$ cat src/rtl/input_conditioner_pkg.sv
// Shared traffic-light definitions for the input conditioner.
// Holds the default debounce length, the button index constants and the
// order in which simultaneous button presses are granted.
// Optional debounce counters are enabled by INPUT_CONDITIONER_DEBOUNCE_EN.
package input_conditioner_pkg;

    // 10 ms at 50 MHz
    localparam int DEBOUNCE_CYCLES_DEFAULT = 500000;

    localparam int NUM_BTNS = 3;
    localparam int NUM_SWS  = 2;

    typedef enum logic [1:0] {
        BTN_AUTO   = 2'd0,
        BTN_NIGHT  = 2'd1,
        BTN_MANUAL = 2'd2
    } btn_idx_e;

    // Highest priority first: auto wins over night, night over manual
    localparam btn_idx_e PRIORITY_ORDER [NUM_BTNS] = '{BTN_AUTO, BTN_NIGHT, BTN_MANUAL};

    // Returns a one-hot grant for the highest-priority candidate; losers are dropped
    function automatic logic [NUM_BTNS-1:0] priority_pick(input logic [NUM_BTNS-1:0] cand);
        logic [NUM_BTNS-1:0] grant;
        grant = '0;
        for (int i = 0; i < NUM_BTNS; i++) begin
            if (cand[PRIORITY_ORDER[i]] && (grant == '0)) begin
                grant[PRIORITY_ORDER[i]] = 1'b1;
            end
        end
        return grant;
    endfunction

endpackage

$ cat src/rtl/input_conditioner_debounce_cell.sv
// debounce_cell: two-flop synchronizer followed by an optional
// consecutive-stable-cycles debouncer for one mechanical input.
// With INPUT_CONDITIONER_DEBOUNCE_EN undefined the counter is compiled out
// and the level output is simply the synchronized input.
module debounce_cell
    import input_conditioner_pkg::*;
#(
    parameter int DEBOUNCE_CYCLES = DEBOUNCE_CYCLES_DEFAULT
) (
    input  logic clk,
    input  logic reset,
    input  logic raw,
    output logic level
);

    logic sync_meta;
    logic sync_out;

    // Bring the asynchronous raw input into the clk domain
    always_ff @(posedge clk) begin
        if (reset) begin
            sync_meta <= 1'b0;
            sync_out  <= 1'b0;
        end else begin
            sync_meta <= raw;
            sync_out  <= sync_meta;
        end
    end

`ifdef INPUT_CONDITIONER_DEBOUNCE_EN
    localparam int CW = $clog2(DEBOUNCE_CYCLES);
    localparam logic [CW-1:0] LAST_COUNT = CW'(DEBOUNCE_CYCLES - 1);

    logic          state;
    logic [CW-1:0] count;

    // Accept a new level only after it has differed from the current one for DEBOUNCE_CYCLES cycles
    always_ff @(posedge clk) begin
        if (reset) begin
            state <= 1'b0;
            count <= '0;
        end else if (sync_out == state) begin
            count <= '0;
        end else if (count == LAST_COUNT) begin
            state <= sync_out;
            count <= '0;
        end else begin
            count <= count + 1'b1;
        end
    end

    assign level = state;
`else
    assign level = sync_out;
`endif

endmodule

$ cat src/rtl/input_conditioner.sv
// input_conditioner: conditions three push-buttons and two slide switches
// for the traffic-light mode controller. Each input is synchronized and
// debounced in its own debounce_cell; this level turns button presses into
// single-cycle, priority-resolved pulses and registers the switch levels.
// Debounce counters are present only with INPUT_CONDITIONER_DEBOUNCE_EN.
module input_conditioner
    import input_conditioner_pkg::*;
#(
    parameter int DEBOUNCE_CYCLES = DEBOUNCE_CYCLES_DEFAULT
) (
    input  logic clk,
    input  logic reset,
    input  logic btn1_raw,
    input  logic btn2_raw,
    input  logic btn3_raw,
    input  logic sw1_raw,
    input  logic sw2_raw,
    output logic btn1,
    output logic btn2,
    output logic btn3,
    output logic sw1,
    output logic sw2
);

    localparam int NUM_INPUTS = NUM_BTNS + NUM_SWS;

    logic [NUM_INPUTS-1:0] raw_bus;
    logic [NUM_INPUTS-1:0] levels;
    logic [NUM_BTNS-1:0]   btn_level;
    logic [NUM_BTNS-1:0]   btn_prev;
    logic [NUM_BTNS-1:0]   btn_cand;
    logic [NUM_BTNS-1:0]   btn_grant;
    logic [NUM_BTNS-1:0]   btn_out;
    logic [NUM_SWS-1:0]    sw_out;

    assign raw_bus = {sw2_raw, sw1_raw, btn3_raw, btn2_raw, btn1_raw};

    for (genvar g = 0; g < NUM_INPUTS; g++) begin : g_cell
        debounce_cell #(
            .DEBOUNCE_CYCLES(DEBOUNCE_CYCLES)
        ) u_cell (
            .clk   (clk),
            .reset (reset),
            .raw   (raw_bus[g]),
            .level (levels[g])
        );
    end

    assign btn_level = levels[NUM_BTNS-1:0];
    assign btn_cand  = btn_level & ~btn_prev;
    assign btn_grant = priority_pick(btn_cand);

    // Remember last debounced button levels and register the granted pulse and switch levels
    always_ff @(posedge clk) begin
        if (reset) begin
            btn_prev <= '0;
            btn_out  <= '0;
            sw_out   <= '0;
        end else begin
            btn_prev <= btn_level;
            btn_out  <= btn_grant;
            sw_out   <= levels[NUM_INPUTS-1:NUM_BTNS];
        end
    end

    assign btn1 = btn_out[BTN_AUTO];
    assign btn2 = btn_out[BTN_NIGHT];
    assign btn3 = btn_out[BTN_MANUAL];
    assign sw1  = sw_out[0];
    assign sw2  = sw_out[1];

endmodule

$ cat config.mk
export PLATFORM = ihp-sg13g2
export DESIGN_NAME = input_conditioner
export DESIGN_NICKNAME = d
export VERILOG_FILES = /design/src/rtl/input_conditioner_pkg.sv /design/src/rtl/input_conditioner_debounce_cell.sv /design/src/rtl/input_conditioner.sv
export SDC_FILE = /design/constraint.sdc
export NUM_CORES = 1
export LEC_CHECK = 0
export BUFFER_PORTS_ARGS = -buffer_cell sg13g2_buf_2
export CAP_MARGIN = 5
export CORE_AREA = 20 20 83 86
export DETAILED_ROUTE_END_ITERATION = 10
export DIE_AREA = 0 0 103 106
export GPL_TIMING_DRIVEN = 0
export MAX_ROUTING_LAYER = Metal4
export PLACE_DENSITY_LB_ADDON = 0.15
export SYNTH_ARGS = -nofsm -noshare
export SYNTH_HDL_FRONTEND = slang
export SYNTH_SLANG_ARGS = --single-unit
export TNS_END_PERCENT = 30
$ cat constraint.sdc
create_clock -name clk -period 1.1 [get_ports clk]
set_input_delay 0.165 -clock clk [delete_from_list [all_inputs] [get_ports clk]]
set_output_delay 0.165 -clock clk [all_outputs]
set_load 0.02 [all_outputs]
==> results of run 1 <==
layout make-up:
type,count,share of cell area
Inverter,2,0.007782
Clock buffer,5,0.03243
Sequential cell,18,0.6304
Buffer,1,0.01038
Timing Repair Buffer,12,0.07652
Clock inverter,2,0.007782
Tie cell,18,0.09339
Multi-Input combinational cell,20,0.1414
logic make-up (layout without fill, tap and decap cells):
kind of cell | Yosys count | in the layout | share of synthesized area
buffers and inverters | 3 | 22 | 0.02284
other | 1 | 18 | 0.006525
AND/OR/NAND/NOR | 20 | 20 | 0.1778
flip-flops | 18 | 18 | 0.7928
metal layers:
metal	vias to the layer above	share of wire	global-route usage
Metal5	-	0	-
Metal4	0	0	0
Metal3	0	0.44	0.03292
Metal2	106	0.55	0.05103
Metal1	197	-	-
final timing paths:
| check | endpoint | from | slack [ps] |
|---|---|---|---|
| worst max-delay path | sw2 | sw_out[1] | 490 |
| worst min register to register | btn_out[0] | btn_prev[0] | 250 |
| worst max register to register | btn_out[2] | g_cell[0].u_cell.level | 560 |
| worst min-delay path | g_cell[0].u_cell.sync_meta | btn1_raw | 120 |
layout by cell type (no fill, tap or decap):
cell | Yosys | routed
buf_1 | 0 | 1
buf_2 | 0 | 16
buf_4 | 1 | 1
dfrbpq_1 | 18 | 18
inv_1 | 2 | 4
nand2b_1 | 1 | 1
nor2_1 | 1 | 1
nor2b_1 | 15 | 15
nor2b_2 | 1 | 1
nor4_1 | 1 | 1
nor4_2 | 1 | 1
tiehi | 1 | 18
registers in the layout (all words and copies together) (netlist names):
register,cells
g_cell.u_cell.sync_meta,5
btn_prev,3
sw_out,2
btn_out,3
g_cell.u_cell.level,5
through the flow:
step | instance area, um2 | utilization | power, mW
after detailed placement | 1343 | 0.3558 | 0.9655
final | 1399 | 0.3707 | 1.185
after CTS | 1399 | 0.3707 | 1.199
after global routing | 1399 | 0.3707 | 1.232
after global placement | 1335 | 0.3538 | 0.9639
after floorplan | 1236 | - | 0.9492
power breakdown:
group | switching, mW | total (mW) | internal [mW]
clock network | 0.138 | 0.234 | 0.0957
registers | 0.00334 | 0.909 | 0.905
logic | 0.0207 | 0.0428 | 0.0221
==> results by group, run 1 <==
Synthesis
  • Register area share after synthesis: 0.7928
  • Yosys warnings: 1
  • Synth area leaders: dfrbpq_1, nor2b_1, nor4_2, buf_4, nor2b_2
  • Synth Register Bits: 18
  • Gate Count Post-Synth: between 40 and 50
  • Unique masters post-synth: 10
  • Mapped Avg Cell Area: between 20 and 30 um2
  • Dominant synthesized flop cell: dfrbpq_1
  • Synthesized cell area: approximately 1100 um2
  • Count leader, synth: dfrbpq_1
  • Share of the synthesized area in the top cell type: 0.7928
  • Cell taking the most area after synthesis: dfrbpq_1
  • Commonest cells post-synth: dfrbpq_1, nor2b_1, inv_1

Global route
  • Vias in the first global route: approximately 340
  • First-pass GRT wire length: roughly 2100 um
  • Largest net degree at the start of global routing: 9
  • Gr usage total: 0.02856
  • Gr ovfl total: 0
  • Initial antenna violation count: 0

Timing
  • Fin. max-slew vios: 0
  • Worst setup margin: 485.3 ps
  • Post-layout min period: 614.7 ps
  • Clock Skews: just over 7 ps
  • Achievable clock frequency: 1.627 GHz
  • Final setup viols: 0
  • Hold WS: around 120 ps
  • Tightest Pin Transition: around 160 ps
  • Fin crit share: 0.5588
  • Setup_tns: 0 ps
  • Max transition margin: 0.9357
  • Max-fanout violation count: 0
  • Fin. Hold Viols: 0
  • RSZ-0062 raised after global routing: no

Floorplanning
  • Core ar.: about 3800 um2
  • # Taps: 0
  • Initial Util: 0.2947
  • Total die area: ~11000 um2
  • # IOs: 12
  • Die height: ~110 um
  • Chip width: between 100 and 150 um
  • Cell Rows: 16

Finish
  • Share of layout cells above drive strength 1: 0.2436
  • Final cell count without fillers: approximately 80
  • # diodes: 0
  • Area delta synth->final: 25.77%
  • FILL cells: 250
  • Area of the multi-input gates: 197.8 um2
  • Nets: 85
  • FF/Latch Area: 881.8 um2

CTS
  • CTS max path bufs: 2
  • Clock Sinks: 18
  • TritonCTS clock tree: done
  • TritonCTS buffer count: 5
  • Setup Buffers After CTS: 0
  • Root Buffer: buf_2
  • Hold-fix buffers, CTS: 0
  • Post-CTS Resized: 0
  • Reg clk slew, reported paths: roughly 60 ps
  • H-Tree Level Count: 2
  • Clk Latency, worst-skew pair: about 180 ps

Critical path
  • Slowest cell on crit path: dfrbpq_1
  • WS Path Type: flop to output pin
  • Crit-path leading delay family: flip-flops
  • Crit-path cells: buf_2
  • Reg2reg path depth: 2
  • WP data arrival: between 400 and 500 ps
  • CP Launch Type: flop
  • Crit path max fanout: 1
  • Critical path depth in cells: 1
  • Crit path required time: about 940 ps
  • Worst Setup End Kind: output pin
  • Max stage delay on crit path: ~180 ps
  • WP buf/inv: 1

Placed design
  • GPL Wtd Cong: ~0.58
  • Dpl ws: ~340 ps
  • PortBufs: 11
  • Detailed Place HPWL: roughly 880 um
  • Placed Cells: 71

Detailed routing
  • Drt pass-1 iters: 2
  • Wire per inst: about 16 um
  • Via-per-instance ratio: ~3.9
  • Metal4 WL: 0 um
  • Via count: ~300
  • Metal2 Wirelength: between 600 and 700 um
  • ANT nets after route: 0
  • DR DRC count: 0
  • Drt total wl: approximately 1200 um
  • 1st-iter DRT viols: 4
  • Metal3 WL: 547 um

Hold path
  • Hold path depth: 2
  • Hold WC Path Type: input port to flop

Power and ir drop
  • Max VDD drop: between 3 and 4 mV
  • Leak pwr: 151.5 nW
  • Power density over cell area: between 800 and 900 nW/um2

Outcome
  • Status: complete, no violations

Run
  • Max-cap violation count: 0
(Power assumes the default switching activity.)
==> run 2: changes to the inputs <==
--- a/config.mk
+++ b/config.mk
@@ -5,6 +5,7 @@
 export SDC_FILE = /design/constraint.sdc
 export NUM_CORES = 1
 export LEC_CHECK = 0
+export ABC_AREA = 1
 export BUFFER_PORTS_ARGS = -buffer_cell sg13g2_buf_2
 export CAP_MARGIN = 5
 export CORE_AREA = 20 20 83 86
==> constraint.sdc (replaced) <==
create_clock -name clk -period 0.8 [get_ports clk]
set_input_delay 0.12 -clock clk [delete_from_list [all_inputs] [get_ports clk]]
set_output_delay 0.12 -clock clk [all_outputs]
set_load 0.02 [all_outputs]
==> run 2 against run 1 <==
Net effect: cell count increased by 6.4%; synthesized cell count increased by 14%; synthesized area increased by 4.2%; sequential share of layout area decreased by 1.7 points; final area increased by 2.7%; die area unchanged; non-clock buffer count unchanged; clock power increased by 35%; hold slack got worse by 73 ps.
==> results by group, run 2 <==
Timing
  • Tightest Pin Transition: 161.2 ps (about the same)
  • Fin crit share: 0.7174
  • RSZ-0062 raised after global routing: no (unchanged)
  • Worst setup margin: 226.1 ps (was 485.3 ps)
  • Setup_tns: 0 ps (unchanged)
  • Clock Skews: 3.083 ps (was 7.092 ps)
  • Max transition margin: 0.9357 (about the same)
  • Achievable clock frequency: about 1.7 GHz
  • Fin. max-slew vios: 0 (unchanged)
  • Max-fanout violation count: 0 (unchanged)
  • Final setup viols: 0 (unchanged)
  • Post-layout min period: around 570 ps
  • Fin. Hold Viols: 0 (unchanged)

CTS
  • Clock Sinks: 18 (unchanged)
  • H-Tree Level Count: 2 (unchanged)
  • TritonCTS clock tree: done (unchanged)
  • Clk Latency, worst-skew pair: 180 ps (about the same)
  • Hold-fix buffers, CTS: 0 (unchanged)
  • Root Buffer: buf_2 (unchanged)
  • TritonCTS buffer count: 5 (unchanged)
  • CTS max path bufs: 2 (unchanged)
  • Setup Buffers After CTS: 0 (unchanged)
  • Reg clk slew, reported paths: 50 ps (was 60 ps)
  • Post-CTS Resized: 0 (unchanged)

Critical path
  • WS Path Type: flop to output pin (unchanged)
  • Crit path max fanout: 1 (unchanged)
  • Slowest cell on crit path: dfrbpq_1 (unchanged)
  • WP buf/inv: 1 (unchanged)
  • Crit-path cells: buf_2 (unchanged)
  • CP Launch Type: flop (unchanged)
  • WP data arrival: 450 ps (about the same)
  • Crit-path leading delay family: flip-flops (unchanged)
  • Crit path required time: 680 ps (was 940 ps)
  • Worst Setup End Kind: output pin (unchanged)
  • Max stage delay on crit path: 180 ps (about the same)

Finish
  • Nets: 90 (was 85)
  • Most frequent cells in the layout: dfrbpq_1, tiehi, nor2b_1, buf_2, inv_1 (was dfrbpq_1, tiehi, buf_2)
  • Area delta synth->final: 23.94% (was 25.77%)
  • Final cell count without fillers: 83 (was 78)
  • FILL cells: 250 (unchanged)
  • # diodes: 0 (unchanged)
  • Final Cell Area: 1437 um2 (was 1399 um2)
  • Share of layout cells above drive strength 1: 0.2410 (was 0.2436)

Floorplanning
  • Core ar.: 3774 um2 (unchanged)
  • Chip width: 103 um (unchanged)
  • Initial Util: 0.3072 (was 0.2947)
  • # IOs: 12 (unchanged)
  • Total die area: 10920 um2 (unchanged)
  • # Taps: 0 (unchanged)
  • Die height: 106 um (unchanged)
  • Cell Rows: 16 (unchanged)

Detailed routing
  • Via count: 302 (was 303)
  • Metal3 WL: 523 um (was 547 um)
  • Drt total wl: 1238 um (was 1230 um)
  • Metal4 WL: 0 um (unchanged)
  • DR DRC count: 0 (unchanged)
  • Wire per inst: 14.92 um (was 15.77 um)
  • Via-per-instance ratio: 3.639 (was 3.885)
  • Drt pass-1 iters: 2 (unchanged)
  • Metal2 Wirelength: 714 um (was 682 um)
  • 1st-iter DRT viols: 8 (was 4)
  • ANT nets after route: 0 (unchanged)

Hold path
  • Hold WC Path Type: input port to flop (unchanged)

Synthesis
  • Commonest cells post-synth: dfrbpq_1, nor2b_1, inv_1 (unchanged)
  • Dominant synthesized flop cell: dfrbpq_1 (unchanged)
  • Yosys warnings: 1 (unchanged)
  • Synth area leaders: dfrbpq_1, nor2b_1, buf_8, inv_1, nand2_1 (was dfrbpq_1, nor2b_1, nor4_2, buf_4, nor2b_2)
  • Synth Register Bits: 18 (unchanged)
  • Gate Count Post-Synth: 48 (was 42)
  • Synthesized cell area: 1159 um2 (was 1112 um2)
  • Mapped Avg Cell Area: 24.15 um2 (was 26.48 um2)
  • Unique masters post-synth: 11 (was 10)
  • Register area share after synthesis: 0.7606 (was 0.7928)
  • Count leader, synth: dfrbpq_1 (unchanged)
  • Cell taking the most area after synthesis: dfrbpq_1 (unchanged)
  • Share of the synthesized area in the top cell type: 0.7606 (was 0.7928)

Global route
  • Initial antenna violation count: 0 (unchanged)
  • Largest net degree at the start of global routing: 9 (unchanged)
  • Gr usage total: 0.02815 (was 0.02856)
  • First-pass GRT wire length: 2044 um (was 2073 um)
  • Vias in the first global route: 336 (was 344)
  • Gr ovfl total: 0 (unchanged)

Power and ir drop
  • Max VDD drop: 6.133 mV (was 3.862 mV)
  • Power density over cell area: 1135 nW/um2 (was 847.3 nW/um2)
  • Leak pwr: 148.4 nW (was 151.5 nW)
  • Total Power: 1.631 mW (was 1.185 mW)

Run
  • Max-cap violation count: 0 (unchanged)

Placed design
  • Area after DPL: 1381 um2 (was 1343 um2)
  • GPL Wtd Cong: 0.5800 (was 0.5803)
  • Dpl ws: 158.8 ps (was 336.9 ps)
  • Placed Cells: 76 (was 71)
  • Detailed Place HPWL: 900.6 um (was 876.4 um)
  • PortBufs: 10 (was 11)

Outcome
  • Status: complete, no violations (unchanged)
-- run 2: cell type report --
type | count | area (um2) | share of cell area
timing repair buffer | 11 | 97.98 | 0.06818
sequential | 18 | 881.8 | 0.6136
tie | 18 | 130.6 | 0.09091
buffer | 2 | 38.10 | 0.02652
clock buffer | 5 | 45.36 | 0.03157
inverter | 4 | 21.77 | 0.01515
multi-input combinational | 23 | 210.5 | 0.1465
clock inverter | 2 | 10.89 | 0.007576
-- run 2: through the flow --
stage,hold slack (ps),util
2_1_floorplan,210.0,-
3_5_place_dp,247.9,0.3659
6_report,50.03,0.3808
3_3_place_gp,246.8,0.3639
4_1_cts,42.92,0.3808
5_1_grt,29.48,0.3808
-- run 2: kinds of logic (layout without fill, tap and decap cells) --
logic type	after synthesis	in the layout	share of synthesized area
other	1	18	0.006260
buffers and inverters	6	24	0.05164
DFF	18	18	0.7606
and+or+nand+nor	23	23	0.1815
-- run 2: power breakdown --
group | internal, mW | switching (mW) | total (mW)
Sequential | 1.25 | 0.00418 | 1.25
Clock | 0.131 | 0.185 | 0.317
Combinational | 0.0342 | 0.0298 | 0.0640
Total | 1.41 | 0.219 | 1.63
-- run 2: per-layer routing --
metal,vias to the layer above,share of wire,track usage
Metal2,95,0.58,0.05195
Metal1,207,-,-
Metal4,0,0,0
Metal3,0,0.42,0.03127
Metal5,-,0,-
-- run 2: final timing paths --
kind | start | end | slack, ps | cells after the start
max | btn_out[0] | btn1 | 230 | 1
min | reset | btn_prev[1] | 50 | 2
max reg2reg | btn_prev[0] | btn_out[1] | 300 | 3
min reg2reg | g_cell[1].u_cell.sync_meta | g_cell[1].u_cell.level | 260 | 1
